File: src/rtl/core_pkg.sv
// Shared core constants: controller phase encodings, fetch FSM states and
// datapath width. Decode and the core controller import the same package.
package core_pkg;

    localparam int XLEN = 32;

    // Core controller phase encodings, driven on the 3-bit state bus
    localparam logic [2:0] ST_FETCH  = 3'd0;
    localparam logic [2:0] ST_DECODE = 3'd1;
    localparam logic [2:0] ST_EXEC   = 3'd2;
    localparam logic [2:0] ST_MEM    = 3'd3;
    localparam logic [2:0] ST_WRITE  = 3'd4;

    // jalr clears bit 0 of the computed target
    localparam logic [XLEN-1:0] JALR_MASK = 32'hFFFF_FFFE;

    typedef enum logic [1:0] {
        F_IDLE = 2'd0,
        F_REQ  = 2'd1,
        F_WAIT = 2'd2,
        F_DONE = 2'd3
    } fetch_state_e;

endpackage

File: src/rtl/pc_next_calc.sv
// Next-PC computation: taken decision, branch/jump target and misalignment
// flag. Purely combinational so a future branch predictor can reuse it.
module pc_next_calc
    import core_pkg::*;
(
    input  logic [XLEN-1:0] pc_i,
    input  logic [XLEN-1:0] imm_i,
    input  logic [XLEN-1:0] rs1_data_i,
    input  logic            branch_uc_i,
    input  logic            branch_c_i,
    input  logic            branch_relative_i,
    input  logic            cond_i,
    output logic [XLEN-1:0] next_pc_o,
    output logic            taken_o,
    output logic            misalign_o
);

    logic [XLEN-1:0] target;

    // Target select and taken/misalign decision; all arithmetic wraps mod 2^32
    always_comb begin
        target     = branch_relative_i ? (pc_i + imm_i)
                                       : ((rs1_data_i + imm_i) & JALR_MASK);
        taken_o    = branch_uc_i | (branch_c_i & cond_i);
        next_pc_o  = taken_o ? target : (pc_i + 32'd4);
        misalign_o = taken_o & target[1];
    end

endmodule

File: src/rtl/fetch_unit.sv
// Instruction fetch stage: owns the PC, issues one imem request per FETCH
// phase, holds the fetched word for decode and commits the next PC in WRITE.
//
// state  | meaning
// -------+---------------------------------------------------------------
// F_IDLE | no request outstanding; waits for the controller to enter FETCH
// F_REQ  | first request cycle, imem_req high, zero-wait response accepted
// F_WAIT | request held, each cycle counted as a stall
// F_DONE | word latched, fetch_done pulsed on entry; parked until FETCH ends
module fetch_unit
    import core_pkg::*;
#(
    parameter logic [XLEN-1:0] RESET_PC    = 32'h0000_0000,
    parameter int              STALL_CNT_W = 32
) (
    input  logic                   clk,
    input  logic                   rst,
    input  logic [2:0]             state_i,
    output logic                   imem_req_o,
    output logic [XLEN-1:0]        imem_addr_o,
    input  logic                   imem_valid_i,
    input  logic [XLEN-1:0]        imem_rdata_i,
    output logic [XLEN-1:0]        instr_raw_o,
    output logic                   fetch_done_o,
    output logic [XLEN-1:0]        pc_o,
    output logic [XLEN-1:0]        pc_plus4_o,
    input  logic                   pc_update_i,
    input  logic                   branch_uc_i,
    input  logic                   branch_c_i,
    input  logic                   branch_relative_i,
    input  logic [XLEN-1:0]        imm_i,
    input  logic [XLEN-1:0]        rs1_data_i,
    input  logic [XLEN-1:0]        alu_result_i,
    output logic                   misalign_o,
    output logic [STALL_CNT_W-1:0] stall_cycles_o
);

    fetch_state_e             state_q, state_d;
    logic [XLEN-1:0]          pc_q, pc_d;
    logic [XLEN-1:0]          instr_q, instr_d;
    logic                     req_q, req_d;
    logic                     done_q, done_d;
    logic                     misalign_q, misalign_d;
    logic [STALL_CNT_W-1:0]   stall_q, stall_d;

    logic [XLEN-1:0]          calc_next_pc;
    logic                     calc_taken;
    logic                     calc_misalign;
    logic                     update_ok;

    // Only bit 0 of the ALU result carries the branch condition
    logic                     unused_alu_bits;
    assign unused_alu_bits = ^alu_result_i[XLEN-1:1];

    pc_next_calc u_pc_next_calc (
        .pc_i              (pc_q),
        .imm_i             (imm_i),
        .rs1_data_i        (rs1_data_i),
        .branch_uc_i       (branch_uc_i),
        .branch_c_i        (branch_c_i),
        .branch_relative_i (branch_relative_i),
        .cond_i            (alu_result_i[0]),
        .next_pc_o         (calc_next_pc),
        .taken_o           (calc_taken),
        .misalign_o        (calc_misalign)
    );

    // Next-state, fetch datapath and PC commit logic
    always_comb begin
        state_d    = state_q;
        instr_d    = instr_q;
        stall_d    = stall_q;
        pc_d       = pc_q;
        misalign_d = misalign_q;

        case (state_q)
            F_IDLE: if (state_i == ST_FETCH) state_d = F_REQ;
            F_REQ:  state_d = imem_valid_i ? F_DONE : F_WAIT;
            F_WAIT: if (imem_valid_i) state_d = F_DONE;
            F_DONE: if (state_i != ST_FETCH) state_d = F_IDLE;
            default: state_d = F_IDLE;
        endcase

        if ((state_q == F_REQ || state_q == F_WAIT) && imem_valid_i) begin
            instr_d = imem_rdata_i;
        end

        if (state_q == F_WAIT && stall_q != {STALL_CNT_W{1'b1}}) begin
            stall_d = stall_q + 1'b1;
        end

        // Committing a new PC under an outstanding request would change
        // imem_addr mid-transaction, so such an update is dropped.
        update_ok = pc_update_i & ~req_q;
        if (update_ok) begin
            pc_d       = calc_next_pc;
            misalign_d = misalign_q | calc_misalign;
        end

        req_d  = (state_d == F_REQ) || (state_d == F_WAIT);
        done_d = (state_d == F_DONE) && (state_q != F_DONE);
    end

    // State and output registers with synchronous reset
    always_ff @(posedge clk) begin
        if (rst) begin
            state_q    <= F_IDLE;
            pc_q       <= RESET_PC;
            instr_q    <= '0;
            req_q      <= 1'b0;
            done_q     <= 1'b0;
            misalign_q <= 1'b0;
            stall_q    <= '0;
        end else begin
            state_q    <= state_d;
            pc_q       <= pc_d;
            instr_q    <= instr_d;
            req_q      <= req_d;
            done_q     <= done_d;
            misalign_q <= misalign_d;
            stall_q    <= stall_d;
        end
    end

    assign imem_req_o     = req_q;
    assign imem_addr_o    = pc_q;
    assign instr_raw_o    = instr_q;
    assign fetch_done_o   = done_q;
    assign pc_o           = pc_q;
    assign pc_plus4_o     = pc_q + 32'd4;
    assign misalign_o     = misalign_q;
    assign stall_cycles_o = stall_q;

endmodule
File: config.mk
export PLATFORM = ihp-sg13g2
export DESIGN_NAME = fetch_unit
export DESIGN_NICKNAME = d
export VERILOG_FILES = /design/src/rtl/core_pkg.sv /design/src/rtl/pc_next_calc.sv /design/src/rtl/fetch_unit.sv
export SDC_FILE = /design/constraint.sdc
export NUM_CORES = 1
export LEC_CHECK = 0
export BUFFER_PORTS_ARGS = -buffer_cell sg13g2_buf_2
export CELL_PAD_IN_SITES_DETAIL_PLACEMENT = 0
export CELL_PAD_IN_SITES_GLOBAL_PLACEMENT = 1
export CORE_AREA = 18 18 237 240
export DETAILED_ROUTE_END_ITERATION = 6
export DIE_AREA = 0 0 255 258
export MAX_ROUTING_LAYER = Metal4
export PLACE_DENSITY = 0.82
export SETUP_SLACK_MARGIN = 0.1
export SYNTH_ARGS = -nofsm -noshare
export SYNTH_HDL_FRONTEND = slang
export SYNTH_SLANG_ARGS = --single-unit
File: constraint.sdc
create_clock -name clk -period 3.94 [get_ports clk]
set_input_delay 0.591 -clock clk [delete_from_list [all_inputs] [get_ports clk]]
set_output_delay 0.591 -clock clk [all_outputs]
set_load 0.02 [all_outputs]
* Word-level counts from Yosys, hierarchy flattened
Cells that the tools add are included.
** Cells by class
- Multiplexer cells :: 7
- Equality and inequality tests :: 8
- Magnitude comparators :: 0
- Div/mod/pow operators :: 0
- Add/sub/neg operators :: 4
- Shifts and indexed selects :: 0
- Multipliers :: 0
- Reduce and logical (&&, ||, !) cells :: 8
- Bitwise logic cells :: 6
** Operators by type and width (count)
- 32-bit adder :: 2
- 32-bit 2-to-1 mux :: 2
- 32-bit by 1-bit adder with 32-bit output (second input constant) :: 1
- 32-bit by 3-bit adder with 32-bit output (second input constant) :: 1
- 32-bit inequality test (second input constant) :: 1
- 2-bit equality test (second input constant) :: 4
- 2-bit case mux with 4 select lines :: 1
- 2-bit 2-to-1 mux :: 3
- 2-bit by 1-bit equality test with 1-bit output (second input constant) :: 2
- 1-bit bitwise AND :: 3
- 1-bit logical AND :: 3
- 3-bit zero test :: 1
- 3-bit nonzero test :: 1
- 2-bit zero test :: 1
- 1-bit logical OR :: 2
- 2-bit inequality test (second input constant) :: 1
- 1-bit OR :: 2
- 1-bit 2-to-1 mux :: 1
- 1-bit NOT :: 1
** Storage, ports and cells
- Memory bits (read-only) :: 0
- RAM bits :: 0
- Bits in latches :: 0
- Bits in registers :: 101
- Word-level logic and storage cells :: 40
- Memories kept :: 0

* Longest topological paths before layout
Gate-level depths: netlist of run 1.
- Word-level depth :: 5
- Gate-level depth with buffers :: 16
- Depth with buffers taken out :: 13

* Modules after synthesis
A second synthesis of run 1 with hierarchy kept.
** Second synthesis, totals
- Cell total of the unflattened synthesis :: 1328
- Area, all modules :: 16880.7 sq um
** Modules (own cells, without submodules)
- fetch_unit :: instances 1, seq. area each 4947.9 sq um, cells an instance 626, area each 9727.0 sq um
- pc_next_calc :: instances 1, seq. area each 0.0 sq um, cells an instance 702, area each 7153.7 sq um

* Worst setup path after synthesis of run 1
Ideal clock, no wire load.
- Kind :: register to output
- From :: register pc_q[5], in the netlist imem_addr_o[5]
- To :: output port pc_plus4_o[31]
- Path buffers :: 3
- Cell stages (with the launch flop) :: 14
- Arrival time :: 1981 ps
- Setup slack :: 1368 ps
- Required time :: 3349 ps
- Path through :: dfrbpq_1 buf_8 and4_1 buf_4 nand4_1 nor2_2 nand4_1 nor2_2 nand2_2 nor4_2 and2_1 buf_4 nand2_1 xnor2_1
** Between the ends
- Cells in the longest elaborated chain, start to end :: 1
** Ends and longest elaborated chain
- start: declaration :: RTL line fetch_unit.sv:39 : logic [XLEN-1:0] pc_q, pc_d;
- start signal: assignment :: RTL line fetch_unit.sv:116 : pc_q <= pc_d;
- 32-bit by 3-bit adder with 32-bit output :: RTL line fetch_unit.sv:130 : assign pc_plus4_o = pc_q + 32'd4;
- end: declaration :: RTL line fetch_unit.sv:26 : output logic [XLEN-1:0] pc_plus4_o,
Every way passes these cells.

* Worst setup path after layout of run 1
- From :: register pc_q[4], in the netlist imem_addr_o[4]
- To :: output port pc_plus4_o[31]
The elaborated chain is that of the path after synthesis.

==> impl_metrics.toml, run 1 <==
[outcome]
status = "finished with violations"
violations = "max-fanout violations"

[power_and_ir_drop]
pwr-share-seq_pct = 47.6
combPwrFrac_pct = 22.0
power.internal_uw = 2340
total_leakage_power_uw = 1.83
peakVddDrop_uv = 1790
p_clk_share_pct = 30.4
netSwitchingFraction_pct = 24.9
powerDensity_nw_per_um2 = 157
power.total_uw = 3110
p_sw_uw = 775

[yosys]
netlist_area_um2 = 16600
yosys.cell_types.count = 37
yosys.area.top_type = "dfrbpq_1"
yosysWarnings = 1
syn_avg_cell_area_um2 = 12.8
yosysSeqAreaShare_pct = 29.8
synth_area_leaders = "dfrbpq_1 (30%), xnor2_1 (8.6%), nand2_1 (6.8%)"
netlist_instances = 1303
synth_top_area_share_pct = 29.8
ys_ff_latch = 101

[finish]
antennaDiodeCount = 0
drive_gt1_share_pct = 18.3
finalCoreUtilization_pct = 41.4
fill_cells = 3124
instances_no_fill = 1623
multiInputGateArea_um2 = 10000
syn2layout_area_growth_pct = 19.3
layout.nets = 1752
seq_area_um2 = 4950

[clock_tree]
cts_hold_buffers = 0
clock_path_buffers = 2
cts.htree.levels = 4
cts_resized = 0
cts_buffers = 17
insertion_delay_ns = 0.30
cts_setup_buffers = 0
path_clk_slew_ns = 0.03
cts-root-buf = "buf_8"
cts_tree = "built"
clkSinkCount = 101

[grt]
grt_max_degree = 17
grt-ovfl-total = 0
antenna_found_initial = 0
grt_use_total_pct = 11.5
grt_pass1_wl_um = 64200
grt_pass1_vias = 9497

[drt]
route.detailed.drc = 0
wl_metal3_um = 19100
drtAntennaViolNets = 0
wl_metal4_um = 1020
wl_per_cell_um = 25.9
metal2_length_um = 22000
drtPass1Iterations = 4
routed-via-count = 9391
wirelength_um = 42100
drt_iter0_drc = 519
via_per_inst = 5.79

[hold_path]
hp-start = "misalign_o$_SDFFE_PP0P_"
hold_class = "flip-flop to flip-flop"

[floorplan]
rows = 58
n_tap_cell = 0
fp.dieW_um = 255
die_area_um2 = 65800
io_pins = 301
core_um2 = 47900
initial_core_util_pct = 34.7
die_y_um = 258

[place]
pre_cts_ws_ns = 0.707
port-buffer-count = 269
gp_congestion = 0.716
dp_hpwl_um = 35100
dp.cells = 1595

[timing]
slew_violations = 0
skew_ns = 0.0103
rsz0062_at_grt = "false"
tightest_slew_ns = 0.540
fanout_violations = 1
hold_viol_final = 0
setup_viol = 0
post-route-period-util_pct = 81.7
finalWorstSetupSlack_ns = 0.720
period_needed_ns = 3.22
relSlewSlack_pct = 78.5
fmax_ghz = 0.311
fin_tns_setup_ns = 0

[critical_path]
timing.critical_path.required_ns = 3.35
critPathMaxFanout = 7
r2r-start = "imem_addr_o[0]$_SDFFE_PP0P_"
crit_path_top_delay_cell = "nand4_1"
crit_arrival_ns = 2.63
crit_type = "flip-flop to output pin"
end_kind = "output pin"
start_kind = "flip-flop"
startpoint = "imem_addr_o[4]$_SDFFE_PP0P_"
cp_cell_sequence = "and4_1 -> nand4_1 -> nor2_2 -> nand4_1 -> nor2_2 -> nand2_2 -> nor4_2 -> and2_1 -> nand2_1 -> xnor2_1 -> buf_2"
cpPeakStageDelay_ns = 0.31

[flow_run]
maxCapViolCount = 0
through the flow:
stage / area (um2) / hold slack (ns)
final: 19800 / 0.291
after global routing: 19800 / 0.314
after CTS: 19800 / 0.296
after detailed placement: 19000 / 0.287
after global placement: 19000 / 0.283
after floorplan: 17300 / 0.330
worst max-delay path, delay by kind of cell (launching register included):
kind / cells / cell delay [ns]
and+or+nand+nor: 9 / 1.84
DFF: 1 / 0.26
xor gates and xnor gates: 1 / 0.11
buffers and inverters: 1 / 0.11
final timing paths:
path / slack (ns) / cells past startpoint / end
hold reg to reg: 0.29 / 2 / misalign_o$_SDFFE_PP0P_
setup reg to reg: 1.23 / 13 / imem_addr_o[28]$_SDFFE_PP0P_
setup / recovery: 0.72 / 11 / pc_plus4_o[31]
hold / removal: 0.29 / 2 / misalign_o$_SDFFE_PP0P_
Yosys cell counts:
library cell / instances
and3_1: 6
xor2_1: 60
buf_8: 5
nor3_2: 3
or2_1: 18
nor2b_1: 9
xnor2_1: 99
buf_4: 10
a21oi_1: 106
nand2_2: 2
nor4_1: 14
a21o_2: 1
nand4_1: 22
a21o_1: 34
nand2b_1: 12
nand2_1: 155
nand3b_1: 9
or4_1: 3
nor4_2: 1
nor2_2: 2
nor2_1: 139
and2_1: 26
nor3_1: 43
dfrbpq_1: 101
inv_1: 48
nand3_1: 41
a221oi_1: 33
buf_2: 27
o21ai_1: 99
tiehi: 1
a22oi_1: 27
buf_1: 120
or3_1: 7
mux2_1: 9
a21oi_2: 1
nor2b_2: 1
and4_1: 9
per-layer routing:
layer / vias up / share of wire [%] / GRT usage [%]
Metal5: - / 0 / -
Metal4: 0 / 2.4 / 0
Metal3: 189 / 45 / 13.4
Metal2: 4238 / 52 / 20.4
Metal1: 4964 / - / -
state kept, by name, summed over array words and instances (netlist names):
register        flops
stall_cycles_o     32
imem_addr_o        32
misalign_o          1
state_q             2
imem_req_o          1
instr_raw_o        32
fetch_done_o        1
power by group through the flow:
stage / logic (uW) / clock network [uW] / registers (uW)
3_5_place_dp: 684 / 0 / 1490
5_1_grt: 759 / 1010 / 1480
2_1_floorplan: 474 / 0 / 1500
4_1_cts: 689 / 973 / 1480
6_report: 686 / 946 / 1480
3_3_place_gp: 676 / 0 / 1490
cells in the final DEF, fill, tap and decap left out, types with 22 or more instances in the layout:
master	netlist	final
xnor2_1	99	99
and2_1	26	26
o21ai_1	99	99
a221oi_1	33	33
nor2_1	139	139
nand3_1	41	41
dfrbpq_1	101	101
buf_2	27	269
a21oi_1	106	106
a22oi_1	27	27
buf_1	120	85
nand2_1	155	155
a21o_1	34	34
tiehi	1	101
nor3_1	43	43
nand4_1	22	22
inv_1	48	59
xor2_1	60	60
cells by family after synthesis:
logic type | synth area share [%]
DFF | 29.8
AOI/OAI and AO/OA | 18.6
other | 0.0437
and+or+nand+nor | 26.8
buffers and inverters | 9.87
xor gates and xnor gates | 13.9
muxes | 0.983
final cells by class:
| type | instances | share of cell area (%) |
|---|---|---|
| clock buffers | 17 | 3.78 |
| repair buffers | 354 | 15.4 |
| multi-input cells | 991 | 50.5 |
| inverters | 48 | 1.32 |
| flip-flops and latches | 101 | 24.9 |
| tie cells | 101 | 3.70 |
| clock inverters | 11 | 0.302 |
No activity file was read; power rests on OpenSTA's default activity.
==> inputs of run 2 (changes only) <==
--- a/config.mk
+++ b/config.mk
@@ -12,7 +12,7 @@
 export DETAILED_ROUTE_END_ITERATION = 6
 export DIE_AREA = 0 0 255 258
 export MAX_ROUTING_LAYER = Metal4
-export PLACE_DENSITY = 0.82
+export PLACE_DENSITY = 0.85
 export SETUP_SLACK_MARGIN = 0.1
 export SYNTH_ARGS = -nofsm -noshare
 export SYNTH_HDL_FRONTEND = slang
==> constraint.sdc (replaced) <==
create_clock -name clk -period 2.58 [get_ports clk]
set_input_delay 0.387 -clock clk [delete_from_list [all_inputs] [get_ports clk]]
set_output_delay 0.387 -clock clk [all_outputs]
set_load 0.02 [all_outputs]
==> run 2 against run 1 <==
  * The flow still finishes with violations (max-fanout violations)
  * Clock power is 54% higher
  * Die area stayed put
  * Register-to-register slack worse by 0.98 ns
  * Via count is 3.2% higher
  * Critical path type unchanged
  * Highest routed layer unchanged
==> impl_metrics.toml, run 2 (synthesis results as in run 1) <==
[critical_path]
r2r-start = "imem_addr_o[0]$_SDFFE_PP0P_"
crit_arrival_ns = 1.96
timing.critical_path.required_ns = 2.19
crit_type = "flip-flop to output pin"
end_kind = "output pin"
rr_endpoint = "imem_addr_o[16]$_SDFFE_PP0P_"
r2r_slack_ns = 0.25
reg2reg_depth = 16
startpoint = "imem_addr_o[3]$_SDFFE_PP0P_"
start_kind = "flip-flop"
critPathMaxFanout = 3

[grt]
grt_max_degree = 17
grt_pass1_vias = 9704
grt-ovfl-total = 0
grt_use_total_pct = 11.9
antenna_found_initial = 0
grt_pass1_wl_um = 66000

[drt]
drtAntennaViolNets = 0
route.detailed.drc = 0
wirelength_um = 44000
drt_iter0_drc = 628
routed-via-count = 9692
wl_per_cell_um = 25.8
via_per_inst = 5.68
drtPass1Iterations = 5

[clock_tree]
cts.htree.levels = 4
clkSinkCount = 101
path_clk_slew_ns = 0.03
clock_path_buffers = 2
cts_tree = "built"
insertion_delay_ns = 0.31
cts-root-buf = "buf_8"
cts_buffers = 17
cts_hold_buffers = 0

[place]
dp.cells = 1652
dp_hpwl_um = 36300
gp_congestion = 0.724
port-buffer-count = 269

[timing]
post-route-period-util_pct = 91.0
fanout_violations = 1
relSlewSlack_pct = 82.2
skew_ns = 0.0172
period_needed_ns = 2.35
slew_violations = 0
tightest_slew_ns = 0.445
hold-worst-slack_ns = 0.258
rsz0062_at_grt = "true"
fmax_ghz = 0.426
setup_viol = 0
hold_viol_final = 0

[finish]
final_common_cell = "buf_2"
fill_cells = 3129
layout_common_cells = "buf_2 (282), nand2_1 (154), buf_1 (154)"
multiInputGateArea_um2 = 10100
instances_no_fill = 1707
drive_gt1_share_pct = 19.3
seq_area_um2 = 4970
layout.nets = 1836
antennaDiodeCount = 0
syn2layout_area_growth_pct = 23.6

[power_and_ir_drop]
powerDensity_nw_per_um2 = 235
peakVddDrop_uv = 5690
total_leakage_power_uw = 1.78

[floorplan]
rows = 58
core_um2 = 47900
io_pins = 301
fp.dieW_um = 255
die_area_um2 = 65800
n_tap_cell = 0
initial_core_util_pct = 34.7
die_y_um = 258

[flow_run]
maxCapViolCount = 0

[outcome]
status = "finished with violations"
violations = "max-fanout violations"

[hold_path]
hp-start = "imem_rdata_i[27]"
min_path_cells = 3
hold_class = "input pin to flip-flop"
holdPathEnd = "instr_raw_o[27]$_SDFFE_PP0P_"
[run 2: worst max-delay path: stages (launching register included)]
cell      delay (ns)
dfrbpq_2        0.20
and4_1          0.19
nand4_1         0.12
buf_2           0.12
nor2_2          0.06
nand4_1         0.10
buf_4           0.11
nor2_2          0.08
nand2_2         0.08
nor4_2          0.12
and2_2          0.16
nand2_1         0.10
xnor2_1         0.12
buf_2           0.11
[run 2: final cells by class]
type / instances / share of cell area (%)
Clock buffer: 17 / 3.65
Clock inverter: 11 / 0.292
Inverter: 48 / 1.27
Multi-Input combinational cell: 991 / 48.9
Sequential cell: 101 / 24.2
Tie cell: 101 / 3.57
Timing Repair Buffer: 438 / 18.1
[run 2: worst max path at each step]
| stage | endpoint | slack, ns |
|---|---|---|
| after floorplan | pc_plus4_o[31] | 0.21 |
| after global placement | imem_addr_o[16]$_SDFFE_PP0P_ | -0.03 |
| after detailed placement | imem_addr_o[31]$_SDFFE_PP0P_ | -0.08 |
| after CTS | pc_plus4_o[31] | 0.13 |
| after global routing | pc_plus4_o[31] | 0.07 |
| final | pc_plus4_o[31] | 0.23 |
[run 2: per-stage QoR]
stage	worst slack [ns]	area [um2]	util, %	power, uW	TNS (ns)
2_1_floorplan	0.212	17300	-	3020	0
3_3_place_gp	-0.0338	19400	40.6	3340	-0.113
3_5_place_dp	-0.0769	19400	40.6	3350	-0.439
4_1_cts	0.130	20300	42.4	4840	0
5_1_grt	0.0656	20500	42.9	5040	0
6_report	0.233	20500	42.9	4820	0
[run 2: power by group]
group	internal [uW]	switching (uW)	total [uW]
Clock	942	512	1460
Sequential	2220	41.5	2260
Combinational	446	659	1110
[run 2: metal layers]
| metal | vias up | routed length (um) | part of all wire, % | track usage, % |
|---|---|---|---|---|
| Metal3 | 226 | 19700 | 45 | 13.9 |
| Metal4 | 0 | 1370 | 3.1 | 0.187 |
| Metal2 | 4329 | 23000 | 52 | 21.0 |
| Metal5 | - | 0 | 0 | - |
| Metal1 | 5137 | - | - | - |
[run 2: repair_timing]
| item | CTS | global route |
|---|---|---|
| hold endpoints to repair | 0 | 0 |
| setup buffers | 5 | 22 |
| cloned | 0 | 0 |
| pin swaps | 3 | 11 |
| endpoints found under the setup margin | 10 | 14 |
| resized for setup | 7 | 11 |
==> inputs of run 3 (changes only) <==
--- a/config.mk
+++ b/config.mk
@@ -8,9 +8,9 @@
 export BUFFER_PORTS_ARGS = -buffer_cell sg13g2_buf_2
 export CELL_PAD_IN_SITES_DETAIL_PLACEMENT = 0
 export CELL_PAD_IN_SITES_GLOBAL_PLACEMENT = 1
-export CORE_AREA = 18 18 237 240
+export CORE_AREA = 18 18 214 266
 export DETAILED_ROUTE_END_ITERATION = 6
-export DIE_AREA = 0 0 255 258
+export DIE_AREA = 0 0 232 284
 export MAX_ROUTING_LAYER = Metal4
 export PLACE_DENSITY = 0.85
 export SETUP_SLACK_MARGIN = 0.1
==> run 3 against run 2 <==
  * The flow still finishes with violations (max-fanout violations)
  * Clock power is essentially flat
  * Global-route usage rose by 0.16 points
  * Count of clock-buffer cells in the layout did not move
  * Die area up 0.15%
  * Sequential power about the same
  * Maximum frequency down 1.4%
  * Worst setup slack got worse by 0.033 ns
  * Via count is 1.8% higher
  * Final cell count increased by 1.7%
  * Critical endpoint unchanged
  * Largest cell class unchanged
  * Largest power group unchanged
==> impl_metrics.toml, run 3 (synthesis results as in run 1) <==
[outcome]
status = "finished with violations"
violations = "max-fanout violations"

[floorplan]
fp.dieW_um = 232
die_area_um2 = 65900
n_tap_cell = 0
core_um2 = 48000
io_pins = 301
initial_core_util_pct = 34.6
die_y_um = 284
rows = 65

[timing]
post-route-period-util_pct = 92.2
rsz0062_at_grt = "true"
period_needed_ns = 2.38
hold-worst-slack_ns = 0.255
fmax_ghz = 0.420
slew_violations = 0
finalWorstSetupSlack_ns = 0.200
hold_viol_final = 0
skew_ns = 0.00820
tightest_slew_ns = 0.540
fanout_violations = 1
relSlewSlack_pct = 78.5
setup_viol = 0

[grt]
grt-ovfl-total = 0
grt_max_degree = 17
grt_pass1_vias = 9631
grt_use_total_pct = 12.0
antenna_found_initial = 0
grt_pass1_wl_um = 66900

[place]
port-buffer-count = 269
gp_congestion = 0.674
dp.cells = 1668
dp_hpwl_um = 37100
pre_cts_ws_ns = -0.136
dpl_cell_area_um2 = 19600

[power_and_ir_drop]
netSwitchingFraction_pct = 25.3
pwr-share-seq_pct = 46.6
peakVddDrop_uv = 4690
combPwrFrac_pct = 23.4
power.internal_uw = 3620
powerDensity_nw_per_um2 = 232
p_clk_share_pct = 30.0
total_leakage_power_uw = 1.77
p_sw_uw = 1220

[drt]
routed-via-count = 9864
drtAntennaViolNets = 0
drtPass1Iterations = 5
wirelength_um = 44900
drt_iter0_drc = 577
via_per_inst = 5.68
wl_per_cell_um = 25.9
route.detailed.drc = 0

[critical_path]
critPathMaxFanout = 3
rr_endpoint = "imem_addr_o[28]$_SDFFE_PP0P_"
crit_type = "flip-flop to output pin"
crit_arrival_ns = 1.99
r2r-start = "imem_addr_o[2]$_SDFFE_PP0P_"
start_kind = "flip-flop"
end_kind = "output pin"
reg2reg_depth = 15
r2r_slack_ns = 0.26
startpoint = "imem_addr_o[3]$_SDFFE_PP0P_"
timing.critical_path.required_ns = 2.19

[clock_tree]
path_clk_slew_ns = 0.03
clock_path_buffers = 2
cts_buffers = 17
cts.htree.levels = 4
cts_hold_buffers = 0
insertion_delay_ns = 0.30
cts-root-buf = "buf_8"
clkSinkCount = 101
cts_tree = "built"

[finish]
final_common_cell = "buf_2"
instances_no_fill = 1736
layout_common_cells = "buf_2 (290), buf_1 (166), nand2_1 (153)"
syn2layout_area_growth_pct = 25.6
drive_gt1_share_pct = 20.0
antennaDiodeCount = 0
finalCoreUtilization_pct = 43.5
fill_cells = 3121
layout.nets = 1865
stdcell_area_um2 = 20900

[flow_run]
maxCapViolCount = 0

[hold_path]
min_path_cells = 3
hp-start = "imem_rdata_i[30]"
holdPathEnd = "instr_raw_o[30]$_SDFFE_PP0P_"
hold_class = "input pin to flip-flop"
-- run 3: cell types whose count changed in the layout (fill, tap and decap cells not counted), sizes merged --
cell / previous run / this run
buf: 455 / 484
-- run 3: how the worst max path moves through the flow --
stage,endpoint,slack [ns],cells after the start
final,pc_plus4_o[31],0.20,13
after global routing,pc_plus4_o[31],0.02,13
after CTS,pc_plus4_o[31],0.09,12
after detailed placement,imem_addr_o[30]$_SDFFE_PP0P_,-0.14,14
after global placement,imem_addr_o[30]$_SDFFE_PP0P_,-0.1,14
after floorplan,pc_plus4_o[31],0.21,13
-- run 3: what timing repair did --
action	CTS	global route
pin swaps	5	38
setup endpoints to repair	10	26
gates resized for setup	10	21
endpoints found under the hold margin	0	0
setup buffers	7	33
-- run 3: worst max-delay path: stages, from the launching register on --
cell and delay, ns:
dfrbpq_2 0.19, and4_2 0.22, nand4_1 0.13, buf_2 0.12, nor2_2 0.06, nand4_1 0.13
buf_4 0.12, nor2_2 0.08, nand2_2 0.08, nor4_2 0.11, and2_2 0.16, nand2_2 0.07
xnor2_1 0.10, buf_2 0.11
-- run 3: power groups by stage --
| stage | clock [uW] | sequential [uW] | combinational [uW] |
|---|---|---|---|
| 2_1_floorplan | 0 | 2300 | 723 |
| 3_3_place_gp | 0 | 2280 | 1080 |
| 3_5_place_dp | 0 | 2280 | 1090 |
| 4_1_cts | 1490 | 2260 | 1110 |
| 5_1_grt | 1550 | 2260 | 1250 |
| 6_report | 1460 | 2260 | 1130 |
-- run 3: per-layer routing --
metal	up-vias	track usage (%)	routed length (um)
Metal4	0	0.0529	1710
Metal1	5205	-	-
Metal5	-	-	0
Metal3	274	12.7	18200
Metal2	4385	23.3	25000
-- run 3: cell type report --
cell class                 count  area [um2]  area share, %
clock inverter                11        59.9          0.287
inverter                      48         261           1.25
multi-input combinational    991       10100           48.3
tie                          101         733           3.51
timing repair buffer         467        4020           19.3
clock buffer                  17         749           3.59
sequential                   101        4960           23.8
-- run 3: stage by stage --
stage,total power (uW),setup TNS (ns)
after floorplan,3020,0
after global placement,3360,-0.300
after detailed placement,3370,-0.591
after CTS,4860,0
after global routing,5060,0
final,4850,0
